**src/rtl/receiver_uart_pkg.sv**
```systemverilog
// Shared definitions for the UART receive path.
// Holds the serial frame width and the receiver FSM state encoding.
// The receiver, its FIFO and a future transmitter can all use it.
package receiver_uart_pkg;

  localparam int UART_DATA_BITS = 8;

  typedef enum logic [2:0] {
    ST_IDLE      = 3'd0,
    ST_START     = 3'd1,
    ST_DATA      = 3'd2,
    ST_STOP      = 3'd3,
    ST_WAIT_IDLE = 3'd4
  } rx_state_e;

endpackage

```
**src/rtl/receiver_uart_fifo.sv**
```systemverilog
// Small synchronous FIFO with occupancy count.
// Ports:
//   clk, rst    clock, synchronous active-high reset
//   push        write push_data; ignored when full unless a pop happens in the same cycle
//   push_data   byte to store
//   pop         remove head; ignored when empty
//   full/empty  occupancy flags
//   head        entry at the read pointer (zero when empty)
//   count       current occupancy, 0..DEPTH
// DEPTH must be a power of 2 so that the pointers wrap naturally.
module receiver_uart_fifo #(
  parameter int WIDTH = 8,
  parameter int DEPTH = 4
) (
  input  logic                       clk,
  input  logic                       rst,
  input  logic                       push,
  input  logic [WIDTH-1:0]           push_data,
  input  logic                       pop,
  output logic                       full,
  output logic                       empty,
  output logic [WIDTH-1:0]           head,
  output logic [$clog2(DEPTH):0]     count
);

  localparam int AW = $clog2(DEPTH);
  localparam logic [AW-1:0] PTR_ONE  = AW'(1);
  localparam logic [AW:0]   CNT_ONE  = (AW+1)'(1);
  localparam logic [AW:0]   FULL_CNT = (AW+1)'(DEPTH);

  logic [WIDTH-1:0] mem [DEPTH];
  logic [AW-1:0]    rd_ptr;
  logic [AW-1:0]    wr_ptr;
  logic [AW:0]      cnt;
  logic             do_push;
  logic             do_pop;

  assign full    = (cnt == FULL_CNT);
  assign empty   = (cnt == '0);
  assign do_pop  = pop && !empty;
  // A simultaneous pop frees a slot, so a push into a full FIFO is accepted.
  assign do_push = push && (!full || do_pop);
  assign head    = empty ? '0 : mem[rd_ptr];
  assign count   = cnt;

  // NOTE: the storage array has no reset; the count and pointers define which
  // entries are meaningful, and leaving the array unreset keeps it plain RAM.
  always_ff @(posedge clk) begin
    if (do_push) mem[wr_ptr] <= push_data;
  end

  // NOTE: sequential state uses non-blocking assignments so every flop sees
  // the pre-edge values regardless of statement order.
  always_ff @(posedge clk) begin
    if (rst) begin
      rd_ptr <= '0;
      wr_ptr <= '0;
      cnt    <= '0;
    end else begin
      if (do_push) wr_ptr <= wr_ptr + PTR_ONE;
      if (do_pop)  rd_ptr <= rd_ptr + PTR_ONE;
      case ({do_push, do_pop})
        2'b10:   cnt <= cnt + CNT_ONE;
        2'b01:   cnt <= cnt - CNT_ONE;
        default: cnt <= cnt;
      endcase
    end
  end

endmodule

```
**src/rtl/receiver_uart.sv**
```systemverilog
// 8N1 UART receiver with a receive FIFO.
// RX is synchronised through two flops, a falling edge in IDLE starts a
// half-bit countdown, and every following baud tick samples one bit at
// mid-bit. Good bytes go into the FIFO; a bad stop bit raises o_frame_err.
// Ports:
//   i_clk, i_rst   clock, synchronous active-high reset
//   i_uart_rx      asynchronous serial line, idles high
//   o_data         FIFO head byte, meaningful while o_valid=1
//   o_valid        FIFO non-empty
//   i_ready        pop request; pops when o_valid && i_ready
//   o_count        FIFO occupancy
//   o_frame_err    one-cycle pulse on a stop bit sampled low
//   o_overrun      one-cycle pulse when a good byte is dropped on a full FIFO
module receiver_uart
  import receiver_uart_pkg::*;
#(
  parameter int clk_freq_hz = 12000000,
  parameter int baud_rate   = 115200,
  parameter int fifo_depth  = 4
) (
  input  logic                          i_clk,
  input  logic                          i_rst,
  input  logic                          i_uart_rx,
  output logic [UART_DATA_BITS-1:0]     o_data,
  output logic                          o_valid,
  input  logic                          i_ready,
  output logic [$clog2(fifo_depth):0]   o_count,
  output logic                          o_frame_err,
  output logic                          o_overrun
);

  localparam int DIV  = clk_freq_hz / baud_rate;
  localparam int HALF = DIV / 2;
  localparam int CW   = $clog2(DIV + 1);
  localparam int BW   = $clog2(UART_DATA_BITS);

  localparam logic [CW-1:0] DIV_M1   = CW'(DIV - 1);
  localparam logic [CW-1:0] HALF_M1  = CW'(HALF - 1);
  localparam logic [CW-1:0] BAUD_ONE = CW'(1);
  localparam logic [BW-1:0] BIT_ONE  = BW'(1);
  localparam logic [BW-1:0] BIT_LAST = BW'(UART_DATA_BITS - 1);

  rx_state_e                 state;
  logic                      rx_meta;
  logic                      rx_s;
  logic [CW-1:0]             baud_cnt;
  logic [BW-1:0]             bit_idx;
  logic [UART_DATA_BITS-1:0] shift;
  logic                      tick;
  logic                      push;
  logic                      fifo_full;
  logic                      fifo_empty;

  assign tick    = (baud_cnt == '0);
  // Push in the stop-bit tick cycle; the FIFO outputs follow on the next edge.
  assign push    = (state == ST_STOP) && tick && rx_s;
  assign o_valid = !fifo_empty;

  always_ff @(posedge i_clk) begin
    if (i_rst) begin
      state       <= ST_IDLE;
      rx_meta     <= 1'b1;
      rx_s        <= 1'b1;
      baud_cnt    <= '0;
      bit_idx     <= '0;
      shift       <= '0;
      o_frame_err <= 1'b0;
      o_overrun   <= 1'b0;
    end else begin
      rx_meta     <= i_uart_rx;
      rx_s        <= rx_meta;
      o_frame_err <= 1'b0;
      // When full, o_valid is high, so i_ready alone decides whether a slot frees up.
      o_overrun   <= push && fifo_full && !i_ready;
      baud_cnt    <= tick ? DIV_M1 : baud_cnt - BAUD_ONE;

      case (state)
        ST_IDLE: begin
          if (!rx_s) begin
            state    <= ST_START;
            baud_cnt <= HALF_M1;
          end
        end
        ST_START: begin
          if (tick) begin
            if (rx_s) begin
              state <= ST_IDLE;
            end else begin
              state   <= ST_DATA;
              bit_idx <= '0;
            end
          end
        end
        ST_DATA: begin
          if (tick) begin
            shift   <= {rx_s, shift[UART_DATA_BITS-1:1]};
            bit_idx <= bit_idx + BIT_ONE;
            if (bit_idx == BIT_LAST) state <= ST_STOP;
          end
        end
        ST_STOP: begin
          if (tick) begin
            if (rx_s) begin
              // Leave mid stop bit so a back-to-back start edge is not missed.
              state <= ST_IDLE;
            end else begin
              o_frame_err <= 1'b1;
              state       <= ST_WAIT_IDLE;
            end
          end
        end
        ST_WAIT_IDLE: begin
          // A held-low line (break) gives one frame error, not one per frame time.
          if (rx_s) state <= ST_IDLE;
        end
        default: state <= ST_IDLE;
      endcase
    end
  end

  receiver_uart_fifo #(
    .WIDTH (UART_DATA_BITS),
    .DEPTH (fifo_depth)
  ) u_fifo (
    .clk       (i_clk),
    .rst       (i_rst),
    .push      (push),
    .push_data (shift),
    .pop       (i_ready),
    .full      (fifo_full),
    .empty     (fifo_empty),
    .head      (o_data),
    .count     (o_count)
  );

endmodule
```
**config.mk**
```make
export PLATFORM = ihp-sg13g2
export DESIGN_NAME = receiver_uart
export DESIGN_NICKNAME = d
export VERILOG_FILES = /design/src/rtl/receiver_uart_pkg.sv /design/src/rtl/receiver_uart_fifo.sv /design/src/rtl/receiver_uart.sv
export SDC_FILE = /design/constraint.sdc
export NUM_CORES = 1
export LEC_CHECK = 0
export BUFFER_PORTS_ARGS = -buffer_cell sg13g2_buf_2
export CAP_MARGIN = 10
export CORE_UTILIZATION = 52
export DETAILED_ROUTE_END_ITERATION = 10
export PLACE_DENSITY_LB_ADDON = 0.08
export SYNTH_ARGS = -nofsm -noshare
export SYNTH_HDL_FRONTEND = slang
export SYNTH_SLANG_ARGS = --single-unit
```
**constraint.sdc**
```tcl
create_clock -name i_clk -period 1.2 [get_ports i_clk]
set_input_delay 0 -clock i_clk [delete_from_list [all_inputs] [get_ports i_clk]]
set_output_delay 0 -clock i_clk [all_outputs]
set_load 0.05 [all_outputs]
```
After elaboration in Yosys (flattened, before gate mapping)
Memories as Yosys holds them, arrays and structs flattened. A register that Yosys moved wholly into a read port is not among the register bits.
Cells that the tools add are included.
Widths: inputs -> output; s select.
{ "totals": {"reg_bits": 32, "ram_bits": 32, "output_inout_bits": 14, "wordCells": 77, "mem_count": 1} }
{ "memory_table": {"columns": ["memory", "words", "width", "rd", "rd_clocked_by_memory_dff", "wr", "line", "rtl"], "rows": [
  ["u_fifo.mem", 4, 8, 1, 1, 1, "receiver_uart_fifo.sv:31", "logic [WIDTH-1:0] mem [DEPTH];"]
]} }
{ "classes": {"n_addsub": 6, "eq_ne": 15, "n_mux": 23, "n_bitwise": 2, "reduce_logical": 19} }
{ "op_table": {"columns": ["operator", "count"], "rows": [
  ["$mux 3", 10],
  ["$mux 7", 3],
  ["$pmux 3 s5", 1],
  ["$ne 2x2->1 const B", 7],
  ["$pmux 3 s2", 2],
  ["$eq 3x3->1 const B", 3],
  ["$mux 8", 1],
  ["$logic_not 7->1", 1],
  ["$sub 7x1->7 const B", 1],
  ["$add 3x1->3 const B", 2],
  ["$eq 3x2->1 const B", 2],
  ["$logic_and 1x1->1", 6],
  ["$logic_not 3->1", 2],
  ["$mux 2", 3],
  ["$reduce_and 6->1", 1],
  ["$add 2x1->2 const B", 2],
  ["$reduce_and 4->1", 1],
  ["$reduce_bool 2->1", 2],
  ["$eq 3x1->1 const B", 1],
  ["$logic_not 1->1", 3],
  ["$mux 1", 3],
  ["$reduce_or 3->1", 1],
  ["$sub 3x1->3 const B", 1],
  ["$eq 2x1->1 const B", 1],
  ["other kinds (4)", 5]
]} }

Longest topological paths before layout
Gate-level depths: netlist of the first run.
{ "logic_depth": {"word_depth": 7, "mapped_depth": 7} }

By module
From an unflattened synthesis of the first run, not the netlist that was laid out.
{ "unflattened": {"cells_unflattened": 260, "hier_area_um2": 5568.4} }
{ "modules_own_cells": {"columns": ["module", "n_inst", "cells_per_inst", "area_per_inst_um2"], "rows": [
  ["receiver_uart_fifo", 1, 137, 3441.9],
  ["receiver_uart", 1, 123, 2126.5]
]} }

Worst setup path after synthesis of the first run
Ideal clock, no wire load.
{ "synth_path": {"kind": "reg2reg", "start": "register baud_cnt[0]", "end": "memory u_fifo.mem[3][1]", "setup_time_ns": 0.122, "arrival_ns": 1.123, "setup_slack_ns": -0.045, "path_stages_with_launch": 8, "period_less_slack_ns": 1.245, "cell_sequence": "dfrbpq_1 -> nor4_2 -> nand4_1 -> buf_4 -> nor2b_2 -> and3_1 -> buf_8 -> mux2_1"} }
{ "synth_via": {"elab_chain_len": 6} }
{ "synth_lines": {"columns": ["element", "line", "rtl"], "rows": [
  ["from (decl)", "receiver_uart.sv:46", "logic [CW-1:0] baud_cnt;"],
  ["from (signal assigned)", "receiver_uart.sv:75", "baud_cnt <= tick ? DIV_M1 : baud_cnt - BAUD_ONE;"],
  ["$logic_not 7->1", "receiver_uart.sv:54", "assign tick = (baud_cnt == '0);"],
  ["$logic_and 1x1->1 (2 in series)", "receiver_uart.sv:56", "assign push = (state == ST_STOP) && tick && rx_s;"],
  ["$logic_and 1x1->1", "receiver_uart_fifo.sv:42", "assign do_push = push && (!full || do_pop);"],
  ["$mux 1", "receiver_uart_fifo.sv:49", "if (do_push) mem[wr_ptr] <= push_data;"],
  ["$mux 1 (not written as such)", "receiver_uart_fifo.sv:49", null],
  ["to (decl)", "receiver_uart_fifo.sv:31", null]
]} }
No other way between the ends.

Worst setup path after layout of the first run
{ "layout_path": {"start": "register baud_cnt[3]", "end": "memory u_fifo.mem[3][3]"} }
Same word-level chain as after synthesis.

==> impl_metrics.ini, run 1 <==
[grt]
grt_pass1_vias = 2254
antenna_found_initial = 0
grt_use_total_pct = 6.21
grt_pass1_wl_um = 13200
grt_max_degree = 17
globalRouteOverflowTotal = 0

[outcome]
outcome = finished, violations left
violations = max-fanout violations, negative setup slack

[synth]
synth_area_leaders = dfrbpq_1 (58%), mux2_1 (11%), mux4_1 (5.5%)
synth_comb_area_leader = multiplexers
synth_compound_area_share_pct = 5.53
synthTopCellsByCount = dfrbpq_1 (66), mux2_1 (34), nand2_1 (23)
syn-cell-area_um2 = 5580
synthMuxAreaShare_pct = 16.5
synthCells = 259
synth_xor_area_share_pct = 1.82
synth_warnings = 1
ys.flop_type = dfrbpq_1
ys_ff_latch = 66
yosysTopAreaCellShare_pct = 58.0
yosysTopAreaCell = dfrbpq_1
synthSimpleGateAreaFrac_pct = 15.2
yosysMostFrequentCell = dfrbpq_1
avgSynthCellArea_um2 = 21.5
synth_cell_types = 32
ys_seq_area_share_pct = 58.0

[setup_path]
arrival_ps = 1420
critPathRequiredTime_ps = 1410
path_class = flip-flop to flip-flop
cp_max_fo = 8
cp-start-kind = flip-flop
end_kind = flip-flop

[final_layout]
antenna_cells = 0
drive_above_1_share_pct = 16.5
syn_to_final_growth_pct = 27.3
layout.nets = 397
fillers = 498

[placed_design]
dp_hpwl_um = 5750
port_buffers = 17
gp_congestion = 0.466

[power_and_ir_drop]
intPower_uw = 4160
p_total_uw = 4930
p_comb_share_pct = 4.4
p_switching_uw = 769
powerDensity_nw_per_um2 = 695
p_leak_uw = 0.257
seqPwrFrac_pct = 61.4
max-vdd-ir-drop_mv = 5.31
switching_share_pct = 15.6
clkPwrFrac_pct = 34.2

[clocking]
root_buffer = buf_4
path_clk_slew_ps = 30
clock_latency_ps = 330
cts_made_buffers = 17
clockBufferDepth = 2
htreeDepth = 4
clkSinkCount = 66
cts_tree = done

[timing]
rsz0062_at_grt = yes
finalHoldViolCount = 0
period_share_pct = 101
worstMarginPinSlew_ps = 265
tns_ps = -16.8
max_clock_freq_mhz = 827
slew_headroom_pct = 89.4
finalCriticalPeriod_ps = 1210
maxSlewViolCount = 0
fin_ws_ps = -9.35
setup_viol = 6
drv_fanout = 1
clock_skew_ps = 2.51

[die]
die_h_um = 139
dieArea_um2 = 19200
ios = 18
nWellTaps = 0
start_util_pct = 53.0
die_x_um = 139
coreArea_um2 = 10500
std_cell_rows = 27

[drt]
drtIter0Drc = 123
drt-pass1-iter-count = 4
vias = 2179
drc = 0
routed_via_density = 5.37
final_antenna_net_count = 0
drt-metal2-wl_um = 4620
wl_um = 8130
wl_per_cell_um = 20.0
wl_metal3_um = 3400
wl_metal4_um = 117

[job]
cap_violations = 0

[min_path]
hold_class = input pin to flip-flop
[placed cells by master (no fill, tap or decap), types with 4 or more instances in the layout]
cell type      instances
buf_2                 20
and3_1                 4
inv_1                 20
o21ai_1                9
nor3_1                 7
buf_8                 21
tiehi                 66
buf_4                  4
nand2b_1               5
xnor2_1                5
mux4_1                 8
mux2_1                34
nand2_2                7
dfrbpq_1              64
nand2_1               16
nor2_1                13
dlygate4sd3_1          4
a21oi_2                7
buf_1                 30
nand3_1                6
a21oi_1               15
nor2b_1               13
or2_1                  4
[per-stage QoR]
| step | instances | util (%) | hold WS (ps) | worst slack, ps | instance area (um2) |
|---|---|---|---|---|---|
| global route | 406 | 67.4 | 273 | -116 | 7100 |
| detailed placement | 363 | 60.6 | 171 | -28.8 | 6380 |
| CTS | 401 | 66.2 | 246 | -37.1 | 6970 |
| global placement | 363 | 60.6 | 166 | 6.99 | 6380 |
| floorplan | 324 | - | 105 | -15.9 | 6050 |
| finish | 406 | 67.4 | 257 | -9.35 | 7100 |
[area by class of cell]
type	count	area, um2	area share, %
multi-input cells	175	2260	31.8
repair buffers	61	619	8.71
tie cells	66	479	6.75
clock buffers	18	399	5.62
flip-flops and latches	66	3240	45.6
inverters	6	32.7	0.460
clock inverters	14	76.2	1.07
[path summary, 6_finish.rpt]
kind | startpoint | endpoint | slack (ps) | depth (start not counted)
min | i_rst | rx_s | 260 | 3
max reg2reg | baud_cnt[3] | u_fifo.mem[3][3] | -9 | 6
max | baud_cnt[3] | u_fifo.mem[3][3] | -9 | 6
min reg2reg | rx_meta | rx_s | 280 | 1
[flip-flops by register name, summed over array words and instances (netlist names), named ones only]
signal         cells
baud_cnt           7
bit_idx            3
o_frame_err        1
o_overrun          1
rx_meta            1
rx_s               1
shift              8
state              3
u_fifo.count       3
u_fifo.mem        32
u_fifo.rd_ptr      2
u_fifo.wr_ptr      2
[repair_timing]
action | CTS | global route
setup buffers | 2 | 6
gates resized for setup | 6 | 20
endpoints found under the setup margin | 41 | 55
hold endpoints to repair | 16 | 0
hold buffers | 4 | 0
pin swaps | 1 | 11
[critical path, stage by stage (launching register included)]
cell and delay (ps):
dfrbpq_2 190, nor4_2 160, nand4_1 170, nor2b_2 150
and3_1 170, buf_8 100, mux2_1 160
[cell families (layout without fill, tap and decap cells)]
| family | after synthesis | count (layout) |
|---|---|---|
| other | 1 | 66 |
| AO/OA/AOI/OAI | 33 | 33 |
| multiplexers | 42 | 42 |
| XOR/XNOR | 7 | 7 |
| buffers and inverters | 17 | 99 |
| AND/OR/NAND/NOR | 93 | 93 |
| flip-flops | 66 | 66 |
[metal layers]
metal	global-route usage, %	part of all wire, %	vias to the layer above
Metal5	0	0	-
Metal4	0.0729	1.4	0
Metal3	9.18	42	25
Metal2	16.5	57	966
Metal1	-	-	1188
[power groups by stage]
stage | sequential (uW) | clock (uW) | combinational (uW)
final | 3030 | 1690 | 217
after global routing | 3030 | 1820 | 243
after CTS | 3030 | 1720 | 184
after detailed placement | 3060 | 0 | 175
after global placement | 3060 | 0 | 170
after floorplan | 3070 | 0 | 107
Power figures use the tool's default switching activity.
==> run 2, diff against run 1 <==
--- a/config.mk
+++ b/config.mk
@@ -5,9 +5,11 @@
 export SDC_FILE = /design/constraint.sdc
 export NUM_CORES = 1
 export LEC_CHECK = 0
+export ABC_AREA = 1
 export BUFFER_PORTS_ARGS = -buffer_cell sg13g2_buf_2
 export CAP_MARGIN = 10
 export CORE_UTILIZATION = 52
+export CTS_CLUSTER_SIZE = 6
 export DETAILED_ROUTE_END_ITERATION = 10
 export PLACE_DENSITY_LB_ADDON = 0.08
 export SYNTH_ARGS = -nofsm -noshare
==> run 2 against run 1 <==
Compared with the run above: first-iteration DRC count rose by 20%; the flow still finishes with violations (max-fanout violations, negative setup slack); sequential power rose by 12%; final cell count rose by 30%; largest power group unchanged; register-to-register slack got worse by 150 ps.
==> impl_metrics.ini, run 2 <==
[synth]
yosysTopAreaCell = dfrbpq_1
synth_area_leaders = dfrbpq_1 (57%), o21ai_1 (8.3%), nand2_1 (7.2%)
ys_ff_latch = 66
ys.flop_type = dfrbpq_1
synth_warnings = 1
syn-cell-area_um2 = 5660
avgSynthCellArea_um2 = 15.7
synthTopCellsByCount = dfrbpq_1 (66), nand2_1 (56), o21ai_1 (52)
ys_seq_area_share_pct = 57.1
synthCells = 360
synth_cell_types = 23
yosysTopAreaCellShare_pct = 57.1
yosysMostFrequentCell = dfrbpq_1

[final_layout]
design_area_um2 = 7570
fin_cells = 529
antenna_cells = 0
layout.nets = 521
largest_reg_flops = 32
syn_to_final_growth_pct = 33.7
largestRegisters = u_fifo.mem: 32 flops, shift: 8 flops, baud_cnt: 7 flops
multi_input_area_um2 = 2150
final_cell_mix = tiehi (66), dfrbpq_1 (64), inv_1 (56)
fillers = 502
regMostFlops = u_fifo.mem
final_common_cell = tiehi
area.sequential_um2 = 3240
post-route-util_pct = 71.6
drive_above_1_share_pct = 18.9

[grt]
grt_pass1_wl_um = 15600
globalRouteOverflowTotal = 0
antenna_found_initial = 0
grt_pass1_vias = 2671
grt_use_total_pct = 7.07
grt_max_degree = 17

[placed_design]
dpl_cell_area_um2 = 6580
port_buffers = 17
place_inst = 480
dp_hpwl_um = 6780
gp_congestion = 0.453

[drt]
drc = 0
wl_per_cell_um = 18.0
final_antenna_net_count = 0
drt-metal2-wl_um = 5380
routed_via_density = 5.10
top_layer_used = Metal4
vias = 2698
wl_um = 9540
drt-pass1-iter-count = 4
drtIter0Drc = 147
wl_metal4_um = 195
wl_metal3_um = 3970

[timing]
finalHoldViolCount = 0
slew_headroom_pct = 92.7
fin_ws_ps = -159
worstMarginPinSlew_ps = 183
drv_fanout = 1
period_share_pct = 113
clock_skew_ps = 4.74
maxSlewViolCount = 0
finalCriticalPeriod_ps = 1360
setup_viol = 46
rsz0062_at_grt = yes
max_clock_freq_mhz = 736
hold_ws_ps = 11.9

[setup_path]
rr_startpoint = baud_cnt[0]
cp_max_fo = 8
critPathMaxStageDelay_ps = 180
critPathRequiredTime_ps = 1400
reg2reg_depth = 11
worstPathCellList = nor2_2, nand4_1, nor2_2, nand3b_1, nor2_2, inv_2, nor2_2, nand2_2, buf_8, nand2_1, o21ai_1
slowest_stage = dfrbpq_2
crit_top_cell = nor2_2
rr_endpoint = u_fifo.mem[3][5]
end_kind = flip-flop
arrival_ps = 1560
path_class = flip-flop to flip-flop
cp-start-kind = flip-flop
ff2ff_setup_slack_ps = -160

[outcome]
violations = max-fanout violations, negative setup slack
outcome = finished, violations left

[die]
start_util_pct = 53.5
nWellTaps = 0
std_cell_rows = 27
die_h_um = 139
dieArea_um2 = 19400
die_x_um = 139
coreArea_um2 = 10600
ios = 18

[power_and_ir_drop]
max-vdd-ir-drop_mv = 11.0
p_total_uw = 7100
powerDensity_nw_per_um2 = 938
p_leak_uw = 0.233

[min_path]
whs_path_depth = 5
hold_start = i_ready
hold_class = input pin to flip-flop

[clocking]
clockBufferDepth = 2
clock_latency_ps = 330
clkSinkCount = 66
path_clk_slew_ps = 30
root_buffer = buf_4
cts_tree = done
htreeDepth = 4
cts_made_buffers = 17

[job]
cap_violations = 0
-- run 2: cell count changes in the layout (fill, tap and decap cells not counted), sizes merged, moves of 8 or more --
cell    before  now
inv         20   62
mux2        34    0
nand2       23   58
a21oi       22   41
o21ai        9   52
buf         75  102
mux4         8    0
nor2b       14    4
nand2b       5   19
-- run 2: cells by family (layout without fill, tap and decap cells) --
logic type | Yosys count | after routing | synth area share, %
simple gates | 133 | 133 | 19.4
compound gates | 93 | 93 | 14.9
flops | 66 | 66 | 57.1
buf+inv | 62 | 166 | 7.21
xor+xnor | 5 | 5 | 1.28
other cells | 1 | 66 | 0.128
-- run 2: worst max-delay path by stage --
stage / end / from / cells past startpoint / slack (ps)
after global placement: u_fifo.mem[0][7] / baud_cnt[0] / 8 / -50
final: u_fifo.mem[3][5] / baud_cnt[0] / 11 / -160
after CTS: u_fifo.mem[2][0] / baud_cnt[0] / 8 / -50
after global routing: u_fifo.mem[3][5] / baud_cnt[0] / 10 / -250
after detailed placement: u_fifo.mem[2][0] / baud_cnt[0] / 8 / -70
after floorplan: u_fifo.mem[3][1] / baud_cnt[0] / 10 / -160
-- run 2: metrics by stage --
step / setup TNS, ps / setup WS [ps]
floorplan: -5010 / -165
global placement: -326 / -53.1
detailed placement: -1020 / -65.2
CTS: -685 / -46.5
global route: -7880 / -250
finish: -3660 / -159
-- run 2: cell type report --
type,instances,share of cell area [%]
Multi-Input combinational cell,231,28.4
Timing Repair Buffer,87,12.6
Clock inverter,14,1.01
Inverter,48,3.74
Sequential cell,66,42.8
Clock buffer,17,5.18
Tie cell,66,6.33
-- run 2: layer usage --
metal / vias up / global-route usage [%]
Metal5: - / 0
Metal1: 1480 / -
Metal2: 1173 / 18.8
Metal4: 0 / 0
Metal3: 45 / 10.5
-- run 2: report_power, final --
| part | internal, uW | switching, uW |
|---|---|---|
| combinational | 797 | 1240 |
| clock | 1040 | 640 |
| sequential | 3300 | 81.1 |
-- run 2: repair_timing --
| action | in CTS | in global routing |
|---|---|---|
| resized for setup | 17 | 56 |
| gates cloned | 0 | 0 |
| endpoints found under the setup margin | 44 | 64 |
| endpoints found under the hold margin | 10 | 0 |
| hold buffers | 2 | 0 |
| pin swaps | 2 | 9 |
| setup buffers | 12 | 14 |
-- run 2: critical path, delay by kind of cell (launching register included) --
family                 cells  cell delay [ps]
AO/OA/AOI/OAI              1               40
buffers and inverters      2              150
flip-flops                 1              180
AND/OR/NAND/NOR            8              870
==> run 3, diff against run 2 <==
==> constraint.sdc (replaced) <==
create_clock -name i_clk -period 1.2 [get_ports i_clk]
set_input_delay 0 -clock i_clk [delete_from_list [all_inputs] [get_ports i_clk]]
set_output_delay 0 -clock i_clk [all_outputs]
set_load 0.02 [all_outputs]
==> run 3 against run 2 <==
Compared with the run above: clock skew increased by 2.0 ps; non-clock buffer count increased by 13; clock power about the same; first-iteration DRC count increased by 4.1%; the run still ends with max-fanout violations, negative setup slack unresolved; critical path type unchanged; wire length increased by 1.3%.
==> impl_metrics.ini, run 3 (synthesized netlist as in run 2, its figures left out) <==
[clocking]
clockBufferDepth = 2
cts_tree = done
clkSinkCount = 66
root_buffer = buf_4
htreeDepth = 4
clock_latency_ps = 330
cts_made_buffers = 17
path_clk_slew_ps = 30

[drt]
drc = 0
wl_metal3_um = 3890
drtIter0Drc = 153
routed_via_density = 5.04
wl_um = 9670
final_antenna_net_count = 0
drt-metal2-wl_um = 5500
wl_metal4_um = 281
drt-pass1-iter-count = 4
wl_per_cell_um = 17.8
vias = 2732

[final_layout]
layout.nets = 534
final_cell_mix = tiehi (66), dfrbpq_1 (64), buf_1 (56)
design_area_um2 = 7600
drive_above_1_share_pct = 18.6
fillers = 516
post-route-util_pct = 71.8
largestRegisters = u_fifo.mem: 32 flops, shift: 8 flops, baud_cnt: 7 flops
largest_reg_flops = 32
regMostFlops = u_fifo.mem
syn_to_final_growth_pct = 34.2
antenna_cells = 0
final_common_cell = tiehi

[die]
std_cell_rows = 27
ios = 18
start_util_pct = 53.5
die_x_um = 139
dieArea_um2 = 19400
nWellTaps = 0
die_h_um = 139
coreArea_um2 = 10600

[timing]
finalCriticalPeriod_ps = 1450
worstMarginPinSlew_ps = 205
maxSlewViolCount = 0
clock_skew_ps = 6.76
rsz0062_at_grt = yes
max_clock_freq_mhz = 689
setup_viol = 47
period_share_pct = 121
slew_headroom_pct = 91.8
fin_ws_ps = -251
finalHoldViolCount = 0
hold_ws_ps = 201
tns_ps = -3280
drv_fanout = 1

[setup_path]
path_class = flip-flop to flip-flop
end_kind = flip-flop
arrival_ps = 1660
cp_max_fo = 2
critPathRequiredTime_ps = 1410
cp-start-kind = flip-flop
reg2reg_depth = 17

[grt]
globalRouteOverflowTotal = 0
grt_max_degree = 17
grt_pass1_vias = 2671
grt_use_total_pct = 6.96
grt_pass1_wl_um = 15200
antenna_found_initial = 0

[placed_design]
port_buffers = 17
dpl_cell_area_um2 = 6550
gp_congestion = 0.456
dp_hpwl_um = 6740

[power_and_ir_drop]
p_total_uw = 7030
powerDensity_nw_per_um2 = 925
p_leak_uw = 0.228
max-vdd-ir-drop_mv = 11.9

[min_path]
whs_path_depth = 3
hold_class = input pin to flip-flop

[job]
cap_violations = 0

[outcome]
violations = max-fanout violations, negative setup slack
outcome = finished, violations left
## run 3: changes by cell type in the layout (fill, tap and decap cells not counted), sizes merged
cell / change
dlygate4sd3: +1
buf: +12
## run 3: what timing repair did
item	4_1_cts	5_1_grt
endpoints found under the setup margin	51	61
resized for setup	19	44
pin swaps	4	11
hold buffers	3	0
setup buffers	13	25
hold endpoints to repair	10	0
## run 3: final cells by class
| type | count | area [um2] | share of cell area (%) |
|---|---|---|---|
| clock inverters | 14 | 76.2 | 1.00 |
| inverters | 48 | 285 | 3.75 |
| tie cells | 66 | 479 | 6.31 |
| clock buffers | 17 | 392 | 5.16 |
| repair buffers | 100 | 974 | 12.8 |
| multi-input cells | 231 | 2150 | 28.3 |
| flip-flops and latches | 66 | 3240 | 42.6 |
## run 3: worst paths after layout
check / from / slack [ps] / to
max: baud_cnt[0] / -250 / baud_cnt[2]
min: i_uart_rx / 200 / rx_meta
max reg2reg: baud_cnt[0] / -250 / baud_cnt[2]
min reg2reg: rx_meta / 270 / rx_s
## run 3: power by group
group	switching (uW)	internal, uW
clock network	637	1040
logic	1100	879
registers	79.3	3300
total	1810	5220
## run 3: metrics by stage
step | worst slack (ps) | instances
finish | -251 | 542
floorplan | -165 | 425
global route | -370 | 542
global placement | -53.0 | 477
detailed placement | -187 | 477
CTS | -78.3 | 523
## run 3: per-layer routing
metal   global-route usage, %  share of wire (%)
Metal2                   18.0                 57
Metal3                   10.7                 40
Metal4                      0                2.9
Metal5                      0                  0
## run 3: worst max-delay path, stage by stage (launching register included)
cell	delay [ps]
dfrbpq_2	190
nor2_2	70
buf_1	70
buf_1	70
buf_1	80
buf_1	70
buf_1	70
buf_1	70
buf_1	70
buf_1	60
buf_1	60
buf_1	60
buf_1	70
buf_1	70
buf_1	60
buf_1	70
xnor2_1	80
nor2_1	40
